**src/rtl/redmule_mem_port_arbiter.sv**
```systemverilog
// rtl/redmule_mem_port_arbiter.sv - burst arbiter sharing the RedMulE memory port among stream channels
module redmule_mem_port_arbiter #(
    parameter int unsigned NR       = 6,
    parameter int unsigned ZIDX     = 3,
    parameter int unsigned BURST    = 8,
    parameter int unsigned MAX_WAIT = 64,
    localparam int unsigned SEL_W   = $clog2(NR)
) (
    input  logic              clk_i,
    input  logic              rst_ni,
    input  logic              clear_i,
    input  logic              z_priority_i,
    input  logic [NR-1:0]     req_i,
    output logic [NR-1:0]     gnt_o,
    output logic              mem_req_o,
    input  logic              mem_gnt_i,
    output logic [SEL_W-1:0]  sel_o,
    output logic              busy_o,
    output logic [NR-1:0]     starve_o
);

    localparam int unsigned CW = $clog2(MAX_WAIT + 1);
    localparam int unsigned BW = (BURST > 1) ? $clog2(BURST) : 1;

    typedef enum logic {
        IDLE,
        LOCKED
    } state_e;

    state_e             state_q, state_d;
    logic [SEL_W-1:0]   owner_q, owner_d;
    logic [SEL_W-1:0]   rr_ptr_q, rr_ptr_d;
    logic [BW-1:0]      beat_cnt_q, beat_cnt_d;
    logic               owner_rr_q, owner_rr_d;
    logic [CW-1:0]      wait_q [NR];
    logic [CW-1:0]      wait_d [NR];
    logic [NR-1:0]      starve;

    logic               win_found;
    logic               win_rr;
    logic [SEL_W-1:0]   win_idx;
    logic [SEL_W-1:0]   rr_idx;
    logic               st_found;
    logic [SEL_W-1:0]   st_idx;
    logic [SEL_W:0]     cand;
    logic [SEL_W-1:0]   owner_next;

    // Pointer value after an exit from a round-robin win
    assign owner_next = (owner_q == SEL_W'(NR - 1)) ? '0 : owner_q + 1'b1;

    assign sel_o    = owner_q;
    assign busy_o   = (state_q == LOCKED);
    assign starve_o = starve;

    // Starvation flag straight from the registered wait counters
    always_comb begin
        starve = '0;
        for (int i = 0; i < NR; i++) begin
            starve[i] = (wait_q[i] == CW'(MAX_WAIT));
        end
    end

    // Winner selection: starving (lowest index) > Z priority > round-robin from rr_ptr
    always_comb begin
        win_found = 1'b0;
        rr_idx    = '0;
        cand      = '0;
        for (int k = 0; k < NR; k++) begin
            cand = {1'b0, rr_ptr_q} + (SEL_W + 1)'(k);
            if (cand >= (SEL_W + 1)'(NR)) begin
                cand = cand - (SEL_W + 1)'(NR);
            end
            if (!win_found && req_i[cand[SEL_W-1:0]]) begin
                win_found = 1'b1;
                rr_idx    = cand[SEL_W-1:0];
            end
        end

        st_found = 1'b0;
        st_idx   = '0;
        for (int k = NR - 1; k >= 0; k--) begin
            if (req_i[k] && starve[k]) begin
                st_found = 1'b1;
                st_idx   = SEL_W'(k);
            end
        end

        if (st_found) begin
            win_idx = st_idx;
            win_rr  = 1'b0;
        end else if (z_priority_i && req_i[ZIDX]) begin
            win_idx = SEL_W'(ZIDX);
            win_rr  = 1'b0;
        end else begin
            win_idx = rr_idx;
            win_rr  = 1'b1;
        end
    end

    // Arbitration FSM next-state and port outputs
    always_comb begin
        state_d    = state_q;
        owner_d    = owner_q;
        rr_ptr_d   = rr_ptr_q;
        beat_cnt_d = beat_cnt_q;
        owner_rr_d = owner_rr_q;
        mem_req_o  = 1'b0;
        gnt_o      = '0;

        case (state_q)
            IDLE: begin
                if (win_found) begin
                    state_d    = LOCKED;
                    owner_d    = win_idx;
                    owner_rr_d = win_rr;
                    beat_cnt_d = '0;
                end
            end
            LOCKED: begin
                mem_req_o = req_i[owner_q];
                if (!req_i[owner_q]) begin
                    // Early release: owner withdrew, no beat this cycle
                    state_d    = IDLE;
                    beat_cnt_d = '0;
                    if (owner_rr_q) rr_ptr_d = owner_next;
                end else if (mem_gnt_i) begin
                    gnt_o[owner_q] = 1'b1;
                    if (beat_cnt_q == BW'(BURST - 1)) begin
                        state_d    = IDLE;
                        beat_cnt_d = '0;
                        if (owner_rr_q) rr_ptr_d = owner_next;
                    end else begin
                        beat_cnt_d = beat_cnt_q + 1'b1;
                    end
                end
            end
            default: begin
                state_d = IDLE;
            end
        endcase
    end

    // Wait counters: count while requesting and not being served, saturate at MAX_WAIT
    always_comb begin
        for (int i = 0; i < NR; i++) begin
            wait_d[i] = wait_q[i];
            if (!req_i[i]) begin
                wait_d[i] = '0;
            end else if ((state_q == IDLE) && (win_idx == SEL_W'(i))) begin
                wait_d[i] = '0;
            end else if ((state_q == LOCKED) && (owner_q == SEL_W'(i))) begin
                wait_d[i] = wait_q[i];
            end else if (wait_q[i] != CW'(MAX_WAIT)) begin
                wait_d[i] = wait_q[i] + 1'b1;
            end
        end
    end

    // FSM and arbitration state registers; soft clear beats every other update
    always_ff @(posedge clk_i or negedge rst_ni) begin
        if (!rst_ni) begin
            state_q    <= IDLE;
            owner_q    <= '0;
            rr_ptr_q   <= '0;
            beat_cnt_q <= '0;
            owner_rr_q <= 1'b0;
        end else if (clear_i) begin
            state_q    <= IDLE;
            owner_q    <= '0;
            rr_ptr_q   <= '0;
            beat_cnt_q <= '0;
            owner_rr_q <= 1'b0;
        end else begin
            state_q    <= state_d;
            owner_q    <= owner_d;
            rr_ptr_q   <= rr_ptr_d;
            beat_cnt_q <= beat_cnt_d;
            owner_rr_q <= owner_rr_d;
        end
    end

    // Wait counter registers
    always_ff @(posedge clk_i or negedge rst_ni) begin
        if (!rst_ni) begin
            for (int i = 0; i < NR; i++) wait_q[i] <= '0;
        end else if (clear_i) begin
            for (int i = 0; i < NR; i++) wait_q[i] <= '0;
        end else begin
            for (int i = 0; i < NR; i++) wait_q[i] <= wait_d[i];
        end
    end

endmodule

```
**config.mk**
```make
export PLATFORM = asap7
export DESIGN_NAME = redmule_mem_port_arbiter
export DESIGN_NICKNAME = d
export VERILOG_FILES = /design/src/rtl/redmule_mem_port_arbiter.sv
export SDC_FILE = /design/constraint.sdc
export NUM_CORES = 1
export LEC_CHECK = 0
export BUFFER_PORTS_ARGS = -buffer_cell BUFx2_ASAP7_75t_R
export CAP_MARGIN = 15
export CELL_PAD_IN_SITES_DETAIL_PLACEMENT = 2
export CELL_PAD_IN_SITES_GLOBAL_PLACEMENT = 2
export CORE_ASPECT_RATIO = 1.5
export CORE_MARGIN = 1
export CORE_UTILIZATION = 41
export CORNER = BC
export DETAILED_ROUTE_END_ITERATION = 7
export HOLD_SLACK_MARGIN = 12.0
export PLACE_DENSITY_LB_ADDON = 0.1
export SETUP_SLACK_MARGIN = 50.0
export SYNTH_ARGS = -nofsm -noshare
export SYNTH_HDL_FRONTEND = slang
export SYNTH_SLANG_ARGS = --single-unit
```
**constraint.sdc**
```tcl
# times in ps, capacitances in fF
create_clock -name clk_i -period 370 [get_ports clk_i]
set_input_delay 18.5 -clock clk_i [delete_from_list [all_inputs] [get_ports clk_i]]
set_output_delay 18.5 -clock clk_i [all_outputs]
set_load 2 [all_outputs]
```
==> results of run 1 <==
[power breakdown]
part           switching, mW  internal [mW]
Sequential            0.0128          0.141
Combinational          0.190          0.158
Clock                 0.0767         0.0402
Total                  0.280          0.339
[logic make-up after synthesis]
logic type / Yosys count / synth area share [%]
and+or+nand+nor: 254 / 35.7
other: 1 / 0.0649
AOI/OAI and AO/OA: 150 / 25.0
buffers and inverters: 98 / 8.74
xor gates and xnor gates: 2 / 0.476
adders and majority gates: 1 / 0.195
DFF: 53 / 29.8
[placed cells by master (no fill, tap or decap), drive strengths merged]
cell type	instances
OA211	17
NOR2	44
OAI21	3
OA22	1
OR4	11
AOI221	4
AO22	6
OA21	32
OR2	13
BUF	95
AND2	31
AO31	4
XNOR2	2
AO21	49
AND5	12
OAI22	1
AO221	3
AO32	8
MAJ	1
TIEHI	53
INV	71
AOI211	2
NOR3	4
AND4	24
OR5	5
AOI21	18
DFFASRHQN	53
NAND2	37
AOI22	2
AND3	38
OR3	36
[tightest hold or removal path: cells and delay by family]
family / cells / cell delay, ps
buf+inv: 3 / 45
simple gates: 1 / 9
[per-layer routing]
| layer | part of all wire [%] | vias up | track usage (%) |
|---|---|---|---|
| M7 | 0 | - | 0 |
| M4 | 4.4 | 33 | 1.24 |
| M5 | 2.3 | 0 | 1.98 |
| M1 | - | 2178 | - |
| M2 | 35 | 3348 | 20.7 |
| M6 | 0 | 0 | 0 |
| M3 | 58 | 225 | 24.6 |
[what timing repair did]
| action | in CTS | in global routing |
|---|---|---|
| setup endpoints to repair | 45 | 36 |
| hold endpoints to repair | 7 | 0 |
| setup buffers | 28 | 18 |
| pin swaps | 22 | 19 |
| hold buffers | 6 | 0 |
| cloned | 1 | 1 |
| gates resized for setup | 17 | 7 |
[final timing paths]
check / endpoint / cells after the start / slack [ps] / from
min reg2reg: beat_cnt_q[1]$_DFFE_PN0P_ / 1 / 45 / beat_cnt_q[1]$_DFFE_PN0P_
max in group asynchronous: wait_q[11]$_DFFE_PN0P_ / 2 / 313 / rst_ni
min in group asynchronous: wait_q[21]$_DFFE_PN0P_ / 2 / 15 / rst_ni
min: beat_cnt_q[0]$_DFFE_PN0P_ / 4 / 13 / clear_i
max reg2reg: wait_q[33]$_DFFE_PN0P_ / 11 / 38 / rr_ptr_q[0]$_DFFE_PN0P_
max: wait_q[33]$_DFFE_PN0P_ / 11 / 38 / rr_ptr_q[0]$_DFFE_PN0P_
[stage by stage]
step / hold slack (ps) / instances
3_5_place_dp: 36.7 / 732
5_1_grt: 13.0 / 794
6_report: 13.2 / 794
4_1_cts: 12.3 / 775
3_3_place_gp: 37.6 / 732
2_1_floorplan: 1.60 / 611
[layout make-up]
| cell class | instances | area [um^2] | share of cell area, % |
|---|---|---|---|
| inverter | 69 | 3.09 | 3.90 |
| tap | 114 | 3.32 | 4.19 |
| multi-input combinational | 408 | 42.0 | 53.0 |
| tie | 53 | 2.32 | 2.92 |
| timing repair buffer | 89 | 7.68 | 9.69 |
| clock inverter | 2 | 0.175 | 0.221 |
| sequential | 53 | 20.1 | 25.3 |
| clock buffer | 6 | 0.583 | 0.736 |
[state kept, by name, indices dropped and copies added, names as in the netlist]
register and cells:
wait_q 42, beat_cnt_q 3, rr_ptr_q 3, owner_rr_q 1
sel_o 3, busy_o 1
==> results.yml, run 1 <==
outcome:
  status: "finished clean"
die:
  die_width_um: 12.5
  fp.dieArea_um2: 221
  ios: 28
  initial_core_util_pct: 42.0
  fp.coreArea_um2: 160
  rows: 57
  dieHeight_um: 17.7
logic_synthesis:
  synth-main-ff-cell: "DFFASRHQNx1"
  synth.area.top_cells: "DFFASRHQNx1, AO21x1, NOR2x1"
  ys_seq_elements: 53
  synth.top_cell.area_share_pct: 29.8
  async_reset_ff_share_pct: 100
  yosysSeqAreaShare_pct: 29.8
  synth.distinct_cells: 41
  synth.cell_area_um2: 67.4
  ys_warn_count: 1
  yosysTopAreaCell: "DFFASRHQNx1"
  synthTopCellsByCount: "INVx1, DFFASRHQNx1, AO21x1"
  synth_cells: 559
  synth_most_common_cell: "INVx1"
  synth.avg_cell_area_um2: 0.121
placed_design:
  io_buffers: 27
  dp_hpwl_um: 1320
  place_ws_ps: 25.2
  dpl-instance-area_um2: 72.9
  gp_congestion: 0.554
clock_network:
  clockBufferDepth: 2
  root_buffer: "BUFx4"
  clock-sinks: 53
  insertion_delay_ps: 46
  cts_tree: "built"
  htree_levels: 2
  numCtsBuffers: 5
  clkTransAtPathRegs_ps: 23
worst_setup_path:
  setup.worst_path.start_class: "flop"
  crit_slowest_cell: "DFFASRHQNx1"
  slowest_delay_ps: 54
  cp_max_fo: 8
  worst-endpoint-arrival_ps: 374
  cp_top_family: "simple AND/OR/NAND/NOR gates"
  path_cells: "BUFx6f > XNOR2x2 > NAND2x2 > AO21x1 > OAI22x1 > OR5x1 > AO32x1 > OR5x1 > OR3x2 > OA211x2 > AO21x2"
  critPathKind: "flop to flop"
  worstPathRequired_ps: 412
  crit_path_end_kind: "flop"
  cp_common_cell: "OR5x1"
  crit_buf_inv: 1
timing:
  rsz0062_at_grt: "yes"
  max_slew_margin_pct: 41.0
  fin_skew_ps: 4.19
  finalSetupViolations: 0
  slew_viol_final: 0
  fmax_mhz: 3010
  setup_ws_ps: 38.0
  tightest_slew_ps: 189
  hold_viol: 0
  fin_setup_tns_ps: 0
  fin_crit_sh_pct: 89.7
  fin_crit_ps: 332
global_route:
  grt_max_degree: 54
  grt_pass1_vias: 5687
  grt_pass1_wl_um: 2910
  grt-ovfl-total: 0
  grt_usage_pct: 10.2
power_and_ir_drop:
  leakage_nw: 47.2
  ir_drop_mv: 2.62
  p_total_mw: 0.619
  cellPowerDensity_nw_per_um2: 7810
drt:
  via_count: 5784
  ant_nets: 0
  routed_wl_um: 1900
  route.m3.wl_um: 1100
  vias_per_cell: 7.28
  remaining_drc_errors: 0
  m4WireLength_um: 84
  first_iter_violations: 169
  wl_per_cell_um: 2.39
  dr.pass1.iters: 4
  drt-m2-wl_um: 669
cells_and_area:
  fill_cells: 1145
  drive_gt1_share_pct: 32.2
  nNetsFinal: 690
  diodes: 0
  postLayoutCellArea_um2: 79.3
  syn_to_final_growth_pct: 17.6
  finish.utilization_pct: 49.4
job:
  drv_cap: 0
worst_hold_path:
  hp-class: "input port to flop"
(Power assumes the default switching activity.)
==> run 2: changes to the inputs <==
- ABC_AREA: unset -> 1
==> run 2 against run 1 <==
Against the previous run:
- clock skew fell by 0.35 ps
- non-clock buffer count up 3
- global-route usage fell by 0.66 points
- cell area is 18% higher
- area after synthesis grew 13%
- clock power rose by 24%
- sequential cell count unchanged
- first-iteration DRC count down 56%
- sequential share of layout area decreased by 4.0 points
- critical endpoint is now wait_q[10]$_DFFE_PN0P_
- largest cell class unchanged
- highest routed layer unchanged
==> results.yml, run 2 <==
die:
  rows: 61
  die_width_um: 13.1
  ios: 28
  initial_core_util_pct: 41.8
  dieHeight_um: 18.7
  fp.dieArea_um2: 245
  fp.coreArea_um2: 182
placed_design:
  io_buffers: 27
  dp_hpwl_um: 1410
  place_ws_ps: 22.1
  gp_congestion: 0.592
  dpl-instance-area_um2: 83.5
drt:
  via_count: 5657
  first_iter_violations: 74
  vias_per_cell: 6.14
  wl_per_cell_um: 2.07
  remaining_drc_errors: 0
  ant_nets: 0
  routed_wl_um: 1910
  dr.pass1.iters: 3
cells_and_area:
  top_register: "wait_q"
  postLayoutCellArea_um2: 93.9
  largest_reg_flops: 42
  diodes: 0
  nNetsFinal: 809
  drive_gt1_share_pct: 29.7
  syn_to_final_growth_pct: 23.3
  final_common_cell: "NAND2x1"
  layout_common_cells: "NAND2x1, INVx1, NOR2x1"
clock_network:
  numCtsBuffers: 5
  cts_tree: "built"
  clkTransAtPathRegs_ps: 25
  clock-sinks: 53
  root_buffer: "BUFx4"
  htree_levels: 2
  insertion_delay_ps: 46
  clockBufferDepth: 2
global_route:
  grt_usage_pct: 9.53
  grt_max_degree: 54
  grt_pass1_vias: 5912
  grt_pass1_wl_um: 3030
  grt-ovfl-total: 0
worst_setup_path:
  worst-endpoint-arrival_ps: 374
  crit_path_end_kind: "flop"
  worstPathRequired_ps: 403
  setup.worst_path.start_class: "flop"
  path_cells: "BUFx6f > AOI21x1 > INVx1 > NAND2x1 > NOR2x2 > INVx2 > OAI21x1 > NOR3x2 > NAND2x1 > NAND3x1 > NOR2x2 > INVx2 > OAI21x1 > NAND2x2 > OAI21x1 > OAI21x1 > BUFx6f > NAND2x1 > NAND2x1"
  slowest_delay_ps: 54
  critPathKind: "flop to flop"
  cp_max_fo: 7
  r2r-start: "rr_ptr_q[0]$_DFFE_PN0P_"
  crit_slowest_cell: "DFFASRHQNx1"
  crit_start: "rr_ptr_q[0]$_DFFE_PN0P_"
logic_synthesis:
  synth.top_cell.area_share_pct: 26.4
  ys_seq_elements: 53
  yosysSeqAreaShare_pct: 26.4
  synth_most_common_cell: "NAND2x1"
  synth.area.top_cells: "DFFASRHQNx1, NAND2x1, NOR2x1"
  synth-main-ff-cell: "DFFASRHQNx1"
  ys_warn_count: 1
  yosysTopAreaCell: "DFFASRHQNx1"
  synth.distinct_cells: 41
  synth.avg_cell_area_um2: 0.116
  synthTopCellsByCount: "NAND2x1, INVx1, NOR2x1"
  synth.cell_area_um2: 76.1
  synth_cells: 656
  async_reset_ff_share_pct: 100
timing:
  max_slew_margin_pct: 35.2
  fin_crit_ps: 342
  finalSetupViolations: 0
  fin_crit_sh_pct: 92.3
  tightest_slew_ps: 207
  slew_viol_final: 0
  hold_viol: 0
  rsz0062_at_grt: "yes"
  fin_setup_tns_ps: 0
  hold_slack_ps: 12.4
  setup_ws_ps: 28.4
  fin_skew_ps: 3.85
  fmax_mhz: 2930
power_and_ir_drop:
  ir_drop_mv: 3.67
  cellPowerDensity_nw_per_um2: 7770
  leakage_nw: 57.0
outcome:
  status: "finished clean"
worst_hold_path:
  hp-class: "input port to async pin"
job:
  drv_cap: 0
run 2: timing repair:
action | CTS | global route
gates resized for setup | 57 | 20
pin swaps | 69 | 42
setup buffers | 42 | 8
setup endpoints to repair | 44 | 45
endpoints found under the hold margin | 18 | 0
hold buffers | 2 | 0
gates cloned | 3 | 0
run 2: kinds of logic (layout without fill, tap and decap cells):
logic type	Yosys count	count (layout)	share of synthesized area (%)
AND/OR/NAND/NOR	327	327	40.9
buffers and inverters	135	226	9.88
flip-flops	53	53	26.4
other	1	53	0.0574
XOR/XNOR	26	26	5.48
AO/OA/AOI/OAI	114	114	17.3
run 2: path summary, 6_finish.rpt:
path / to / slack [ps] / cells past startpoint
worst max-delay path: wait_q[10]$_DFFE_PN0P_ / 28 / 19
worst min-delay path: wait_q[38]$_DFFE_PN0P_ / 12 / 2
worst max register to register: wait_q[10]$_DFFE_PN0P_ / 28 / 19
worst min register to register: beat_cnt_q[0]$_DFFE_PN0P_ / 46 / 1
max in group asynchronous: wait_q[24]$_DFFE_PN0P_ / 306 / 2
min in group clk_i: sel_o[2]$_DFFE_PN0P_ / 15 / 3
run 2: power breakdown:
group	leakage (nW)	internal, mW	switching (mW)
clock network	0.843	0.0656	0.0791
logic	50.8	0.154	0.269
registers	5.40	0.145	0.0176
total	57.0	0.364	0.365
run 2: stage by stage:
| step | instances | util, % | total power [mW] |
|---|---|---|---|
| 2_1_floorplan | 708 | - | 0.474 |
| 3_3_place_gp | 858 | 45.8 | 0.518 |
| 3_5_place_dp | 858 | 45.8 | 0.521 |
| 4_1_cts | 913 | 50.5 | 0.712 |
| 5_1_grt | 921 | 51.5 | 0.757 |
| 6_report | 921 | 51.5 | 0.730 |
run 2: critical path, delay by kind of cell, from the launching register on:
kind	cells	cell delay, ps
AND/OR/NAND/NOR	9	133
AO/OA/AOI/OAI	5	68
buffers and inverters	5	65
flip-flops	1	54
run 2: layout make-up:
class                           count  area (um^2)
Fill cell                        1315         88.4
Tap cell                          122         3.56
Multi-Input combinational cell    467         51.7
Sequential cell                    53         20.1
Inverter                          126         6.08
Tie cell                           53         2.32
Clock inverter                      1        0.102
Timing Repair Buffer               92         9.19
Clock buffer                        7        0.919
run 2: metal layers:
| metal | up-vias | part of all wire, % | track usage, % | wire (um) |
|---|---|---|---|---|
| M6 | 0 | 0 | 0 | 0 |
| M5 | 0 | 2.3 | 2.09 | 43 |
| M4 | 24 | 3.6 | 1.15 | 68 |
| M3 | 143 | 60 | 23.6 | 1140 |
| M7 | - | 0 | 0 | 0 |
| M2 | 3246 | 35 | 18.5 | 659 |
| M1 | 2244 | - | - | - |
==> run 3: changes to the inputs <==
- BUFFER_PORTS_ARGS: -buffer_cell BUFx2_ASAP7_75t_R -> -buffer_cell BUFx4_ASAP7_75t_R
==> run 3 against run 2 <==
Against the previous run:
- clock-buffer cell count decreased by 1
- clock skew increased by 0.28 ps
- worst setup slack improved by 0.15 ps
- largest cell class unchanged
- cell count decreased by 0.65%
- largest power group unchanged
- critical path type unchanged
- sequential power about the same
- utilization increased by 0.23 points
- non-clock buffer count decreased by 6
- hold slack improved by 2.8 ps
- die area unchanged
==> results.yml, run 3 (synthesized netlist as in run 2, its figures left out) <==
outcome:
  status: "finished clean"
global_route:
  grt_usage_pct: 9.28
  grt_max_degree: 54
  grt_pass1_vias: 5829
  grt-ovfl-total: 0
  grt_pass1_wl_um: 2950
timing:
  hold_viol: 0
  fmax_mhz: 2930
  rsz0062_at_grt: "yes"
  hold_slack_ps: 15.1
  fin_crit_sh_pct: 92.3
  fin_skew_ps: 4.12
  tightest_slew_ps: 195
  setup_ws_ps: 28.5
  slew_viol_final: 0
  finalSetupViolations: 0
  max_slew_margin_pct: 39.0
  fin_crit_ps: 341
  fin_setup_tns_ps: 0
die:
  fp.coreArea_um2: 182
  rows: 61
  die_width_um: 13.1
  fp.dieArea_um2: 245
  dieHeight_um: 18.7
  ios: 28
  initial_core_util_pct: 41.8
drt:
  ant_nets: 0
  remaining_drc_errors: 0
  dr.pass1.iters: 2
  first_iter_violations: 49
  wl_per_cell_um: 2.06
  vias_per_cell: 6.14
  via_count: 5615
  routed_wl_um: 1880
worst_setup_path:
  crit_buf_inv: 6
  crit_slowest_cell: "DFFASRHQNx1"
  cp_common_cell: "NAND2x1"
  crit_path_end_kind: "flop"
  slowest_delay_ps: 52
  cp_top_family: "simple AND/OR/NAND/NOR gates"
  cp_max_fo: 7
  worst-endpoint-arrival_ps: 374
  critPathKind: "flop to flop"
  setup.worst_path.start_class: "flop"
  worstPathRequired_ps: 403
  path_cells: "BUFx6f > AOI21x1 > INVx1 > NAND2x1 > NOR2x2 > INVx2 > OAI21x1 > NOR3x2 > NAND2x1 > NAND3x1 > NOR2x2 > INVx2 > OAI21x1 > BUFx3 > NOR2x1 > AOI21x1 > BUFx6f > AOI21x1 > NAND2x1 > NAND2x1"
clock_network:
  numCtsBuffers: 5
  root_buffer: "BUFx4"
  insertion_delay_ps: 47
  htree_levels: 2
  clock-sinks: 53
  clkTransAtPathRegs_ps: 23
  cts_tree: "built"
  clockBufferDepth: 2
cells_and_area:
  largest_reg_flops: 42
  layout_common_cells: "NAND2x1, INVx1, NOR2x1"
  top_register: "wait_q"
  nNetsFinal: 803
  drive_gt1_share_pct: 29.5
  fill_cells: 1329
  final_common_cell: "NAND2x1"
  diodes: 0
  syn_to_final_growth_pct: 23.9
power_and_ir_drop:
  ir_drop_mv: 3.48
  cellPowerDensity_nw_per_um2: 7530
  leakage_nw: 57.5
placed_design:
  io_buffers: 27
  gp_congestion: 0.590
  place_ws_ps: 17.1
  dp_hpwl_um: 1450
worst_hold_path:
  hp-class: "input port to flop"
job:
  drv_cap: 0
-- run 3: cell types whose count changed in the layout (fill, tap and decap cells not counted), moves of 2 or more --
cell and delta:
BUFx2 -27, BUFx4 +27, BUFx3 -4, NAND2x1 -4
NAND2x2 +4, BUFx6f -3, NOR2x1 +2, NOR2x2 -2
-- run 3: metrics by stage --
step / instance area (um^2) / utilization, % / instances / power [mW]
2_1_floorplan: 78.6 / - / 708 / 0.474
3_3_place_gp: 84.2 / 46.2 / 858 / 0.522
3_5_place_dp: 84.2 / 46.2 / 858 / 0.526
4_1_cts: 91.3 / 50.1 / 903 / 0.695
5_1_grt: 94.3 / 51.7 / 915 / 0.736
6_report: 94.3 / 51.7 / 915 / 0.711
-- run 3: final timing paths --
kind | from | end | slack, ps | cells past startpoint
min in group asynchronous | rst_ni | wait_q[38]$_DFFE_PN0P_ | 32 | 3
max | rr_ptr_q[0]$_DFFE_PN0P_ | wait_q[22]$_DFFE_PN0P_ | 29 | 20
min reg2reg | beat_cnt_q[0]$_DFFE_PN0P_ | beat_cnt_q[0]$_DFFE_PN0P_ | 46 | 1
max in group asynchronous | rst_ni | wait_q[18]$_DFFE_PN0P_ | 295 | 3
max reg2reg | rr_ptr_q[0]$_DFFE_PN0P_ | wait_q[22]$_DFFE_PN0P_ | 29 | 20
min | z_priority_i | owner_rr_q$_DFFE_PN0P_ | 15 | 4
-- run 3: layout make-up --
cell class	instances	area [um^2]	area share, %
flip-flops and latches	53	20.1	21.3
well taps	122	3.56	3.77
multi-input cells	467	51.8	54.9
repair buffers	86	9.30	9.86
clock buffers	6	0.744	0.788
tie cells	53	2.32	2.46
clock inverters	2	0.394	0.417
inverters	126	6.09	6.46
-- run 3: repair_timing --
item                                   in CTS  in global routing
pin swaps                                  51                 50
endpoints found under the hold margin      55                  0
gates resized for setup                    51                 36
cloned                                      2                  1
hold buffers                                3                  0
setup buffers                              32                 11
setup endpoints to repair                  44                 44
-- run 3: tightest hold or removal path, cell delays in order --
cell	delay (ps)
BUFx4	15
AND2x2	14
INVx1	8
AO32x1	19
-- run 3: per-layer routing --
metal | vias up | wire [um] | part of all wire (%) | GRT usage (%)
M2 | 3209 | 644 | 34 | 17.8
M6 | 0 | 0 | 0 | 0
M1 | 2230 | - | - | -
M4 | 29 | 68 | 3.6 | 1.05
M5 | 0 | 57 | 3.0 | 2.52
M3 | 147 | 1110 | 59 | 22.9
M7 | - | 0 | 0 | 0
-- run 3: power by group --
part	internal [mW]	switching, mW	leakage (nW)
Clock	0.0553	0.0801	0.752
Sequential	0.145	0.0176	5.40
Combinational	0.149	0.263	51.4
